===== src/rtl/vespa_periph_bus_master.sv =====
// Single-beat peripheral bus initiator: decodes one CPU access at a time to a slave
// enable plus local word index, waits the fixed slave latency and acknowledges the CPU.
module vespa_periph_bus_master #(
    parameter int          NUM_SLAVES = 4,
    parameter logic [31:0] BASE_ADDR  = 32'h8000_0000,
    parameter int          SPAN_LOG2  = 8,
    parameter int          RESP_LAT   = 1
) (
    input  logic                     i_Clk,
    input  logic                     i_Rst,
    input  logic                     i_Req,
    input  logic                     i_We,
    input  logic [31:0]              i_Addr,
    input  logic [31:0]              i_WData,
    output logic                     o_Ack,
    output logic [31:0]              o_RData,
    output logic                     o_Err,
    output logic                     o_Busy,
    output logic [NUM_SLAVES-1:0]    o_WEnable,
    output logic [NUM_SLAVES-1:0]    o_REnable,
    output logic [31:0]              o_WAddr,
    output logic [31:0]              o_RAddr,
    output logic [31:0]              o_WData,
    input  logic [NUM_SLAVES*32-1:0] i_RData,
    input  logic [NUM_SLAVES-1:0]    i_Err
);

    localparam int SEL_W = $clog2(NUM_SLAVES);
    localparam int TOP   = SPAN_LOG2 + SEL_W;
    localparam int LOC_W = SPAN_LOG2 - 2;

    typedef enum logic [2:0] {
        S_IDLE,
        S_DECERR,
        S_ISSUE,
        S_WAIT,
        S_RESP
    } state_t;

    state_t                state_q, state_d;
    logic                  we_q, we_d;
    logic [SEL_W-1:0]      idx_q, idx_d;
    logic [2:0]            cnt_q, cnt_d;
    logic                  ack_q, ack_d;
    logic [31:0]           rdata_q, rdata_d;
    logic                  err_q, err_d;
    logic [NUM_SLAVES-1:0] wen_q, wen_d;
    logic [NUM_SLAVES-1:0] ren_q, ren_d;
    logic [31:0]           waddr_q, waddr_d;
    logic [31:0]           wdata_q, wdata_d;

    // Decode is taken straight from the request so the enable can fire in the very next cycle.
    logic                  in_win;
    logic                  misaligned;
    logic [SEL_W-1:0]      req_idx;
    logic [31:0]           req_local;
    logic [NUM_SLAVES-1:0] req_onehot;
    logic [31:0]           slave_rdata [NUM_SLAVES];

    assign in_win     = (i_Addr[31:TOP] == BASE_ADDR[31:TOP]);
    assign misaligned = |i_Addr[1:0];
    assign req_idx    = i_Addr[TOP-1:SPAN_LOG2];
    assign req_local  = {{(32-LOC_W){1'b0}}, i_Addr[SPAN_LOG2-1:2]};

    generate
        for (genvar gi = 0; gi < NUM_SLAVES; gi++) begin : g_slave
            assign req_onehot[gi]  = (req_idx == SEL_W'(gi));
            assign slave_rdata[gi] = i_RData[32*gi +: 32];
        end
    endgenerate

    always_comb begin
        state_d = state_q;
        we_d    = we_q;
        idx_d   = idx_q;
        cnt_d   = cnt_q;
        ack_d   = 1'b0;
        rdata_d = rdata_q;
        err_d   = err_q;
        wen_d   = '0;
        ren_d   = '0;
        waddr_d = waddr_q;
        wdata_d = wdata_q;

        case (state_q)
            S_IDLE: begin
                if (i_Req) begin
                    we_d    = i_We;
                    idx_d   = req_idx;
                    waddr_d = req_local;
                    wdata_d = i_WData;
                    if (!in_win || misaligned) begin
                        state_d = S_DECERR;
                    end else begin
                        state_d = S_ISSUE;
                        if (i_We) begin
                            wen_d = req_onehot;
                        end else begin
                            ren_d = req_onehot;
                        end
                    end
                end
            end
            S_DECERR: begin
                err_d   = 1'b1;
                ack_d   = 1'b1;
                state_d = S_RESP;
            end
            S_ISSUE: begin
                cnt_d   = 3'(RESP_LAT - 1);
                state_d = S_WAIT;
            end
            S_WAIT: begin
                if (cnt_q == 3'd0) begin
                    err_d = i_Err[idx_q];
                    if (!we_q) begin
                        rdata_d = slave_rdata[idx_q];
                    end
                    ack_d   = 1'b1;
                    state_d = S_RESP;
                end else begin
                    cnt_d = cnt_q - 3'd1;
                end
            end
            S_RESP: begin
                state_d = S_IDLE;
            end
            default: begin
                state_d = S_IDLE;
            end
        endcase
    end

    always_ff @(posedge i_Clk) begin
        if (i_Rst) begin
            state_q <= S_IDLE;
            we_q    <= 1'b0;
            idx_q   <= '0;
            cnt_q   <= '0;
            ack_q   <= 1'b0;
            rdata_q <= '0;
            err_q   <= 1'b0;
            wen_q   <= '0;
            ren_q   <= '0;
            waddr_q <= '0;
            wdata_q <= '0;
        end else begin
            state_q <= state_d;
            we_q    <= we_d;
            idx_q   <= idx_d;
            cnt_q   <= cnt_d;
            ack_q   <= ack_d;
            rdata_q <= rdata_d;
            err_q   <= err_d;
            wen_q   <= wen_d;
            ren_q   <= ren_d;
            waddr_q <= waddr_d;
            wdata_q <= wdata_d;
        end
    end

    assign o_Ack     = ack_q;
    assign o_RData   = rdata_q;
    assign o_Err     = err_q;
    assign o_Busy    = (state_q != S_IDLE);
    assign o_WEnable = wen_q;
    assign o_REnable = ren_q;
    assign o_WAddr   = waddr_q;
    assign o_RAddr   = waddr_q;
    assign o_WData   = wdata_q;

endmodule


===== config.mk =====
export PLATFORM = ihp-sg13g2
export DESIGN_NAME = vespa_periph_bus_master
export DESIGN_NICKNAME = d
export VERILOG_FILES = /design/src/rtl/vespa_periph_bus_master.sv
export SDC_FILE = /design/constraint.sdc
export NUM_CORES = 1
export LEC_CHECK = 0
export BUFFER_PORTS_ARGS = -buffer_cell sg13g2_buf_2
export CAP_MARGIN = 40
export CORE_UTILIZATION = 49
export CTS_CLUSTER_DIAMETER = 50
export DETAILED_ROUTE_END_ITERATION = 7
export HOLD_SLACK_MARGIN = 0.02
export PLACE_DENSITY = 0.89
export SETUP_SLACK_MARGIN = 0.15
export SLEW_MARGIN = 10
export SYNTH_ARGS = -nofsm -noshare
export SYNTH_HDL_FRONTEND = slang
export SYNTH_SLANG_ARGS = --single-unit

===== constraint.sdc =====
create_clock -name i_Clk -period 1.4 [get_ports i_Clk]
set_input_delay 0.07 -clock i_Clk [delete_from_list [all_inputs] [get_ports i_Clk]]
set_output_delay 0.07 -clock i_Clk [all_outputs]
set_load 0.03 [all_outputs]

# Word level (Yosys, flattened, before mapping)
# Index checks and enable logic that the tools add are counted.
# totals
regBits	89
in_bits	200
out_inout_bits	139
word_cells	60
# classes
addsub	1
order_cmp	2
n_eq_ne	10
mux	15
bitwise_logic	5
reduce_logical	16
# ops
operator	count
$bmux W32 S2	1
$mux W32	2
$eq A22 B22 Y1 const B	1
$pmux W3 S4	1
$reduce_or A5 Y1	2
$mux W3	3
$reduce_and A2 Y1	4
$eq A3 B2 Y1 const B	2
$logic_not A3 Y1	2
$ne A2 B2 Y1 const B	3
$pmux W3 S2	1
$eq A2 B2 Y1 const B	2
$not A1 Y1	4
$pmux W1 S2	2
$reduce_bool A2 Y1	2
$eq A3 B1 Y1 const B	1
$ge A3 B3 Y1 const B	1
$lt A2 B3 Y1 const B	1
$mux W1	3
$not A2 Y3	1
$reduce_and A3 Y1	1
$reduce_bool A3 Y1	1
$sub A3 B1 Y3 const B	1
$bmux W1 S2	1
6 further kinds	6

# Logic depth before layout (Yosys ltp)
# Gate-level depths: netlist of the first run.
# depth
depth_word	6
ltp_mapped	7
depth_no_buf	4

# Least setup slack after synthesis of the first run
# Ideal clock, no wire load.
# synth_path
path_type	reg-to-reg
from	register idx_q[0]
to	register rdata_q[0], in the netlist o_RData[0]
setup_ns	0.126
arrival_time_ns	0.844
t_required_ns	1.274
setup_slack_ns	0.430
stages_incl_launch_ff	6
path_buffers	2
cell_sequence	dfrbpq_1 -> buf_4 -> buf_2 -> mux4_1 -> nand2_1 -> a21oi_1
# synth_via
elab_chain_len	4
# synth_rtl
element	line	text
start, declared	42	logic [SEL_W-1:0] idx_q, idx_d;
start signal, assigned	150	idx_q <= idx_d;
$not A2 Y3 (implied by the code)	117	rdata_d = slave_rdata[idx_q];
$bmux W32 S2	117	
$mux W32 (implied by the code) (2 in series)	117	
end signal, assigned	153	rdata_q <= rdata_d;
end, declared	45	logic [31:0] rdata_q, rdata_d;
# Every way passes these cells. The select of a mux whose other input is x is not followed.
# A chain may end at the register's enable or synchronous reset.

# Worst setup path after layout of the first run
# layout_path
from	input port i_Rst
to	register ren_q[3], in the netlist o_REnable[3]
# layout_via
elab_chain_len	1
# layout_rtl
element	line	text
start, declared	10	input logic i_Rst,
$reduce_or A5 Y1 (no source line)	n/a	
end signal, assigned	156	ren_q <= ren_d;
end, declared	48	logic [NUM_SLAVES-1:0] ren_q, ren_d;
# Every way passes these cells.

==> summary.md, run 1 <==
| Metric | Value |
|---|---|
| Initial core utilization | 49.68% |
| Leakage | 0.3780 µW |
| CP startpoint kind | primary input |
| Max-cap viol count | 0 |
| Worst-Skew Late Latency | 0.33 ns |
| WP data required | 1.59 ns |
| Unique cell type count in the Yosys netlist | 27 |
| Worst Max-Slew Pin Slew | 0.2381 ns |
| Cell count after synthesis | 501 |
| CTS tree | built |
| Rows | 35 |
| Gr usage total | 12.26% |
| Arr. time, crit path | 1.37 ns |
| Status | finished with violations |
| Final worst path period need | 1.177 ns |
| Placed wire-length estimate | 20.46 mm |
| Via-per-instance ratio | 5.085 |
| Flip-flop and latch area | 4360 µm² |
| Layout Skew | 0.006012 ns |
| Root Buffer | buf_4 |
| Clk sink count | 89 |
| I/O Buffers | 286 |
| Inserted Clock Buffers | 17 |
| Gr ovfl total | 0 |
| Remaining DRCs | 0 |
| Post-layout net count | 1,156 |
| Num tapcells | 0 |
| Crit path max fanout | 8 |
| Seq/Total Area, Yosys | 49.71% |
| Core area | 17,650 µm² |
| Share of post-route cells with drive strength above 1 | 34.55% |
| WP buf/inv | 4 |
| Multi-input logic area | 3562 µm² |
| Critical Path, Cell by Cell | dlygate4sd3_1 -> buf_2 -> buf_1 -> nor2_1 -> nand2_1 -> dlygate4sd3_1 -> nor3_1 |
| Most frequent CP cell | dlygate4sd3_1 |
| Most common cell after layout, fill and taps aside | buf_2 |
| Final antenna-violating net count | 0 |
| Vert. Die Dim | 168.8 µm |
| Vias in the first global route | 5,071 |
| Num ports | 339 |
| Wirelength per Cell | 28.32 µm |
| Slowest cell delay on critical path | 0.40 ns |
| Fmax | 849.7 MHz |
| Max clock buf depth | 2 |
| Ys Warns | 1 |
| Final Max Tran Viols | 0 |
| Hold WC Path Type | primary input to register |
| Tcrit/Tclk final | 84.07% |
| Hold Fails Final Rpt | 0 |
| Setup TNS | 0 ns |
| Fillcell total | 734 |
| Antenna cells | 0 |
| H-tree level count | 4 |
| Vias | 4,887 |
| Final core occ | 75.50% |
| DRT Pass-1 Iters | 5 |
| Commonest non-fill, non-tap cells in the layout | buf_2 (298), nand2_1 (150), dfrbpq_1 (89), tiehi (89), a21oi_1 (77) |
| Worst-path clk slew | 0.03 ns |
| PD cells | 449.7 nW/µm² |
| Kind of critical path | primary input to register |
| Syn_area_per_cell | 17.51 µm² |
| Die Wd | 168.8 µm |
| Crit-path slowest cell | dlygate4sd3_1 |
| DR iter-0 viols | 283 |
| Seq cells post-synth | 89 |
| Die area | 28,490 µm² |
| Slew HR | 90.51% |
| Routability cong. | 0.6295 |
| Peak supply drop | 11.03 mV |
| Largest net degree at the start of global routing | 17 |
| Delay-heaviest family, CP | buffers and inverters |
| Final setup violation count | 0 |
| First-pass GRT wire length | 38.64 mm |
| RSZ-0062 raised after global routing | no |
| Syn Std Cell Area | 8771 µm² |
| Failing checks | fanout limit |
| Worst Setup End Kind | register |
| Area grow syn2layout | 51.97% |
| Initial antenna violation count | 0 |
| Max-fanout violation count | 1 |
| DRT Wirelength | 27.22 mm |
| Setup slack, reg-to-reg | 0.24 ns |
## sequential cells by signal, summed over array words and instances, names as in the netlist
| register | cells |
|---|---|
| o_RData | 32 |
| we_q | 1 |
| state_q | 3 |
| idx_q | 2 |
| o_RAddr | 6 |
| o_WData | 32 |
| o_Ack | 1 |
| o_Err | 1 |
| cnt_q | 3 |
| o_WEnable | 4 |
| o_REnable | 4 |
## area by class of cell
type / instances / share of cell area [%]
tie cells: 141 / 7.678
multi-input cells: 310 / 26.72
inverters: 6 / 0.2450
flip-flops and latches: 89 / 32.71
clock inverters: 7 / 0.2859
repair buffers: 391 / 29.42
clock buffers: 17 / 2.940
## per-stage QoR
| step | power, µW | instances | instance area [µm²] | setup WS [ns] | hold slack, ns |
|---|---|---|---|---|---|
| after detailed placement | 4368 | 882 | 12050 | 0.03866 | 0.2423 |
| after floorplan | 4070 | 640 | 9780 | 0.4302 | 0.1287 |
| after CTS | 5962 | 954 | 13260 | 0.1547 | 0.07450 |
| after global routing | 6172 | 961 | 13330 | 0.1447 | 0.07344 |
| after global placement | 4354 | 881 | 12050 | 0.2411 | 0.2376 |
| final | 5995 | 961 | 13330 | 0.2231 | 0.08512 |
## cells by family (layout without fill, tap and decap cells)
| logic type | Yosys count | in the layout | share of synthesized area [%] |
|---|---|---|---|
| other cells | 2 | 141 | 0.1655 |
| compound gates | 83 | 83 | 8.585 |
| mux | 33 | 33 | 14.34 |
| flops | 89 | 89 | 49.71 |
| buf+inv | 100 | 421 | 9.599 |
| simple gates | 194 | 194 | 17.60 |
## report_power, final
part           internal, µW  total [µW]  switching, µW
sequential             3530        3560           32.1
clock                   876        1540            663
combinational           438         896            459
total                  4840        5990           1150
## worst paths after layout
| path | start | end | cells after the start |
|---|---|---|---|
| max reg2reg | state_q[0] | o_RData[5] | 6 |
| max | i_Rst | o_REnable[3] | 7 |
| min reg2reg | o_RData[8] | o_RData[8] | 2 |
| min | i_Addr[29] | state_q[1] | 5 |
## metal layers
| layer | wire, µm | vias to the layer above | GRT usage (%) | part of all wire (%) |
|---|---|---|---|---|
| Metal1 | - | 2535 | - | - |
| Metal2 | 13650 | 2174 | 29.92 | 50 |
| Metal3 | 12070 | 178 | 18.79 | 44 |
| Metal4 | 1497 | 0 | 1.763 | 5.5 |
| Metal5 | 0 | - | 0 | 0 |
## cells in the mapped netlist, drive strengths merged
library cell / number / share of area, %
tielo: 1 / 0.083
dfrbpq: 89 / 50
nor2: 3 / 0.25
nor3: 12 / 1.4
and3: 1 / 0.14
tiehi: 1 / 0.083
a21oi: 77 / 8.0
nand2: 150 / 12
and2: 4 / 0.41
mux4: 33 / 14
nand3b: 1 / 0.14
nor4: 8 / 1.1
inv: 6 / 0.37
nand2b: 4 / 0.41
buf: 94 / 9.2
nand3: 2 / 0.21
and4: 1 / 0.17
o21ai: 6 / 0.62
nand4: 2 / 0.25
nor2b: 4 / 0.41
or4: 1 / 0.17
or2: 1 / 0.10
## worst register-to-register path: stages, from the launching register on
cell and delay, ns:
dfrbpq_1 0.24, nor2b_2 0.16, and4_2 0.23, buf_4 0.13
buf_4 0.12, nand2_1 0.07, a21oi_1 0.08
## what timing repair did
action	CTS	global route
hold buffers	46	0
endpoints found under the setup margin	9	49
setup buffers	2	7
endpoints found under the hold margin	53	0
gates cloned	0	0
pin swaps	2	3
resized for setup	2	6
Power figures use the tool's default switching activity.
==> run 2, diff against run 1 <==
Settings changed: CORE_UTILIZATION 49 to 45, PLACE_DENSITY 0.89 to 0.82.
Clock period 1.4 ns to 1.1 ns, I/O delays scaled along.
==> summary.md, run 2 (same netlist as run 1, synthesis figures left out) <==
| Metric | Value |
|---|---|
| WP data required | 1.26 ns |
| Share of post-route cells with drive strength above 1 | 44.21% |
| Gr usage total | 11.45% |
| Most common cell after layout, fill and taps aside | buf_2 |
| DRT Pass-1 Iters | 5 |
| Clk sink count | 89 |
| Tcrit/Tclk final | 92.65% |
| Num tapcells | 0 |
| Initial antenna violation count | 0 |
| Wirelength per Cell | 29.20 µm |
| Crit-path slowest cell | nand4_1 |
| Slowest cell delay on critical path | 0.20 ns |
| Inserted Clock Buffers | 17 |
| DRT Wirelength | 28.47 mm |
| Routability cong. | 0.6507 |
| Final worst path period need | 1.019 ns |
| Kind of critical path | register to register |
| Arr. time, crit path | 1.18 ns |
| Setup TNS | 0 ns |
| Worst R2R Path Depth | 6 |
| Worst-path clk slew | 0.03 ns |
| H-tree level count | 4 |
| I/O Buffers | 286 |
| Hold Fails Final Rpt | 0 |
| Post-layout net count | 1,170 |
| Final setup violation count | 0 |
| DR iter-0 viols | 355 |
| Fmax | 981.2 MHz |
| Vias | 5,013 |
| Metal4 routed WL | 1.522 mm |
| Crit path max fanout | 6 |
| Leakage | 0.4130 µW |
| Num ports | 339 |
| Gr ovfl total | 0 |
| Die Wd | 174.6 µm |
| Most frequent CP cell | buf_4 |
| Hold WC Path Type | primary input to register |
| Layout Skew | 0.006377 ns |
| Initial core utilization | 46.30% |
| Die area | 30,490 µm² |
| PD cells | 622.8 nW/µm² |
| CP startpoint kind | register |
| Antenna cells | 0 |
| Metal2 wire length | 15.11 mm |
| Final Max Tran Viols | 0 |
| Max-cap viol count | 0 |
| Hold WS | 0.07192 ns |
| Hold Crit Depth | 4 |
| First-pass GRT wire length | 38.43 mm |
| Pwr Total | 9007 µW |
| Vert. Die Dim | 174.6 µm |
| Root Buffer | buf_8 |
| Slew HR | 89.79% |
| CTS tree | built |
| Worst Setup End Kind | register |
| Peak supply drop | 8.905 mV |
| Max clock buf depth | 2 |
| Area grow syn2layout | 64.87% |
| Final antenna-violating net count | 0 |
| Failing checks | fanout limit |
| Remaining DRCs | 0 |
| Placed wire-length estimate | 20.58 mm |
| Via-per-instance ratio | 5.142 |
| Detail Route Metal3 WL | 11.83 mm |
| RSZ-0062 raised after global routing | yes |
| Vias in the first global route | 5,126 |
| Max-fanout violation count | 1 |
| Critical Path, Cell by Cell | nor3_2 -> nand4_1 -> buf_4 -> buf_4 -> nand2_1 -> a21oi_1 |
| Largest net degree at the start of global routing | 17 |
| Status | finished with violations |
| Worst-Skew Late Latency | 0.29 ns |
| Worst Max-Slew Pin Slew | 0.2559 ns |
| Commonest non-fill, non-tap cells in the layout | buf_2 (301), nand2_1 (113), tiehi (89) |
| Core area | 18,940 µm² |
| Rows | 36 |
## run 2: layout make-up
| cell class | instances | area (µm²) |
|---|---|---|
| clock buffers | 17 | 749.3 |
| clock inverters | 7 | 38.10 |
| fillers | 779 | 4482 |
| inverters | 6 | 34.47 |
| multi-input cells | 310 | 3901 |
| flip-flops and latches | 89 | 4369 |
| tie cells | 141 | 1023 |
| repair buffers | 405 | 4345 |
## run 2: timing repair
action,4_1_cts,5_1_grt
endpoints found under the setup margin,76,82
pin swaps,6,31
hold endpoints to repair,51,0
hold buffers,42,0
setup buffers,10,4
gates resized for setup,33,100
## run 2: critical path, delay by kind of cell (launching register included)
kind	cells	cell delay, ns
and+or+nand+nor	3	0.38
DFF	1	0.19
buffers and inverters	2	0.27
AOI/OAI and AO/OA	1	0.07
## run 2: layer usage
layer	part of all wire [%]	track usage [%]	vias to the layer above
Metal1	-	-	2566
Metal2	53	29.32	2271
Metal3	42	17.20	176
Metal4	5.3	0.7565	0
Metal5	0	0	-
## run 2: per-stage QoR
step / instance area, µm² / instances / utilization [%] / setup WS (ns)
5_1_grt: 14460 / 975 / 76.34 / 0.01864
3_3_place_gp: 12140 / 894 / 64.09 / 0.05130
3_5_place_dp: 12150 / 895 / 64.13 / 0.01013
2_1_floorplan: 9800 / 640 / - / 0.1562
6_report: 14460 / 975 / 76.34 / 0.08080
4_1_cts: 13870 / 971 / 73.23 / 0.1245
## run 2: power breakdown
| part | total (µW) | switching [µW] | internal [µW] |
|---|---|---|---|
| Sequential | 4540 | 40.5 | 4500 |
| Clock | 3220 | 1030 | 2190 |
| Combinational | 1250 | 634 | 616 |
## run 2: path summary, 6_finish.rpt
path,slack (ns),end,from
hold reg to reg,0.29,o_RData[2],o_RData[2]
setup / recovery,0.08,o_RData[26],cnt_q[0]
setup reg to reg,0.08,o_RData[26],cnt_q[0]
hold / removal,0.07,state_q[1],i_Rst
==> run 3, diff against run 2 <==
Settings changed: ABC_AREA set to 1, CORE_UTILIZATION 45 to 46.
==> summary.md, run 3 <==
| Metric | Value |
|---|---|
| Ys Warns | 1 |
| Mux contribution to synthesized area | 0% |
| DRT Wirelength | 35.46 mm |
| Pwr Total | 9712 µW |
| I/O Buffers | 286 |
| PD cells | 615.0 nW/µm² |
| Final Max Tran Viols | 0 |
| Simple-Gate Fraction of Synth Area | 13.48% |
| Fmax | 877.6 MHz |
| Slew HR | 91.88% |
| Synth area leaders | dfrbpq_1 (46%), o21ai_1 (17%), nor2_1 (8.8%), a21oi_1 (7.8%), buf_1 (6.2%) |
| Die area | 31,610 µm² |
| Setup TNS | -0.1315 ns |
| Xor and xnor fraction of the mapped netlist area | 0% |
| Final setup violation count | 8 |
| Share of post-route cells with drive strength above 1 | 34.83% |
| WP data required | 1.24 ns |
| Syn_area_per_cell | 13.44 µm² |
| Critical Path, Cell by Cell | nor2_2 -> nand2_2 -> nor2b_2 -> buf_8 -> buf_16 -> buf_16 -> o21ai_1 -> a21oi_1 |
| Slowest cell delay on critical path | 0.19 ns |
| Num ports | 339 |
| Most common flop cell mapped by yosys | dfrbpq_1 |
| Layout Skew | 0.007340 ns |
| Syn Std Cell Area | 9380 µm² |
| Largest net degree at the start of global routing | 17 |
| Count leader, synth | o21ai_1 |
| Seq/Total Area, Yosys | 46.48% |
| Area grow syn2layout | 68.36% |
| Final worst slack | -0.03948 ns |
| Arr. time, crit path | 1.28 ns |
| Initial core utilization | 47.21% |
| Hold Fails Final Rpt | 0 |
| Largest area contributor in the netlist | dfrbpq_1 |
| Final worst path period need | 1.139 ns |
| Crit path max fanout | 6 |
| Worst-Skew Late Latency | 0.29 ns |
| H-tree level count | 4 |
| CTS tree | built |
| Kind of critical path | register to register |
| Placed wire-length estimate | 22.80 mm |
| Post-synthesis compound-gate area fraction | 24.62% |
| Worst Max-Slew Pin Slew | 0.2036 ns |
| Gr usage total | 13.25% |
| Remaining DRCs | 0 |
| Clk sink count | 89 |
| Tcrit/Tclk final | 103.6% |
| Commonest cells post-synth | o21ai_1 (172), nor2_1 (114), dfrbpq_1 (89), a21oi_1 (81) |
| Metal2 wire length | 18.75 mm |
| Unique cell type count in the Yosys netlist | 25 |
| Most frequent CP cell | buf_16 |
| Peak supply drop | 6.889 mV |
| Worst Setup End Kind | register |
| First-pass GRT wire length | 46.18 mm |
| Status | finished with violations |
| Post-Layout Inst Area | 15,790 µm² |
| Final core occ | 79.47% |
| Routability cong. | 0.6145 |
| Root Buffer | buf_8 |
| Multi-input logic area | 3692 µm² |
| Detail Route Metal3 WL | 13.00 mm |
| Hold WC Path Type | primary input to register |
| Post-synth top area share | 46.48% |
| Crit-path slowest cell | dfrbpq_2 |
| DR iter-0 viols | 576 |
| Final antenna-violating net count | 0 |
| Worst-path clk slew | 0.03 ns |
| Most common cell after layout, fill and taps aside | buf_2 |
| Via-per-instance ratio | 5.417 |
| Metal4 routed WL | 3.689 mm |
| Fillcell total | 762 |
| Post-layout net count | 1,413 |
| RSZ-0062 raised after global routing | yes |
| Vert. Die Dim | 177.8 µm |
| Inserted Clock Buffers | 17 |
| Max-fanout violation count | 1 |
| DRT Pass-1 Iters | 5 |
| Failing checks | fanout limit, setup timing |
| Commonest non-fill, non-tap cells in the layout | buf_2 (311), o21ai_1 (172), nor2_1 (99) |
| CP startpoint kind | register |
| Gr ovfl total | 0 |
| Core area | 19,870 µm² |
| Max clock buf depth | 2 |
| Vias in the first global route | 6,290 |
| Rows | 37 |
| Leakage | 0.4192 µW |
| Num tapcells | 0 |
| Main combinational cell family by area after synthesis | compound AO/OA/AOI/OAI gates |
| Area of placed instances | 12,920 µm² |
| Seq cells post-synth | 89 |
| Vias | 6,641 |
| Wirelength per Cell | 28.92 µm |
| Die Wd | 177.8 µm |
| Antenna cells | 0 |
| Flip-flop and latch area | 4369 µm² |
| Cell count after synthesis | 698 |
| Max-cap viol count | 0 |
| Initial antenna violation count | 0 |
## run 3: changes by cell type after synthesis, sizes merged, moves of 10 or more
cell	change
inv	+81
buf	+10
o21ai	+166
nor2	+124
mux4	-33
nand2	-128
## run 3: cells by family after synthesis
group | after synthesis
AO/OA/AOI/OAI | 254
buffers and inverters | 191
flip-flops | 89
AND/OR/NAND/NOR | 162
other | 2
## run 3: report_power, final
part,switching (µW),internal (µW)
logic,923,769
registers,68.8,4540
clock network,1140,2280
total,2130,7580
## run 3: final timing paths
| kind | slack, ns | end | start | cells after the start |
|---|---|---|---|---|
| max reg2reg | -0.04 | o_RAddr[5] | state_q[2] | 8 |
| max | -0.04 | o_RAddr[5] | state_q[2] | 8 |
| min reg2reg | 0.30 | cnt_q[2] | cnt_q[2] | 2 |
| min | 0.05 | o_RData[10] | i_RData[106] | 5 |
## run 3: layer usage
layer	up-vias	GRT usage (%)	part of all wire, %
Metal1	3185	-	-
Metal2	3045	35.91	53
Metal3	407	18.09	37
Metal4	4	1.117	10
Metal5	-	0	0.059
## run 3: layout make-up
type / instances / area share (%)
Timing Repair Buffer: 461 / 33.87
Clock inverter: 7 / 0.2413
Tie cell: 141 / 6.480
Sequential cell: 89 / 27.67
Clock buffer: 25 / 5.113
Multi-Input combinational cell: 416 / 23.38
Inverter: 87 / 3.251
## run 3: stage by stage
step | std cells | hold WS, ns | setup slack (ns)
2_1_floorplan | 837 | 0.1530 | 0.1515
5_1_grt | 1226 | 0.06543 | -0.09875
4_1_cts | 1214 | 0.04267 | 0.07407
6_report | 1226 | 0.05457 | -0.03948
3_3_place_gp | 1106 | 0.2192 | 0.06906
3_5_place_dp | 1109 | 0.2211 | -0.08313
## run 3: what timing repair did
action / 4_1_cts / 5_1_grt
setup buffers: 28 / 12
endpoints found under the hold margin: 52 / 0
gates resized for setup: 61 / 71
gates cloned: 0 / 0
endpoints found under the setup margin: 79 / 88
pin swaps: 21 / 24
hold buffers: 45 / 0
## run 3: worst max-delay path: cells and delay by family, from the launching register on
family | cells | cell delay, ns
flops | 1 | 0.19
simple gates | 3 | 0.29
compound gates | 2 | 0.21
buf+inv | 3 | 0.29
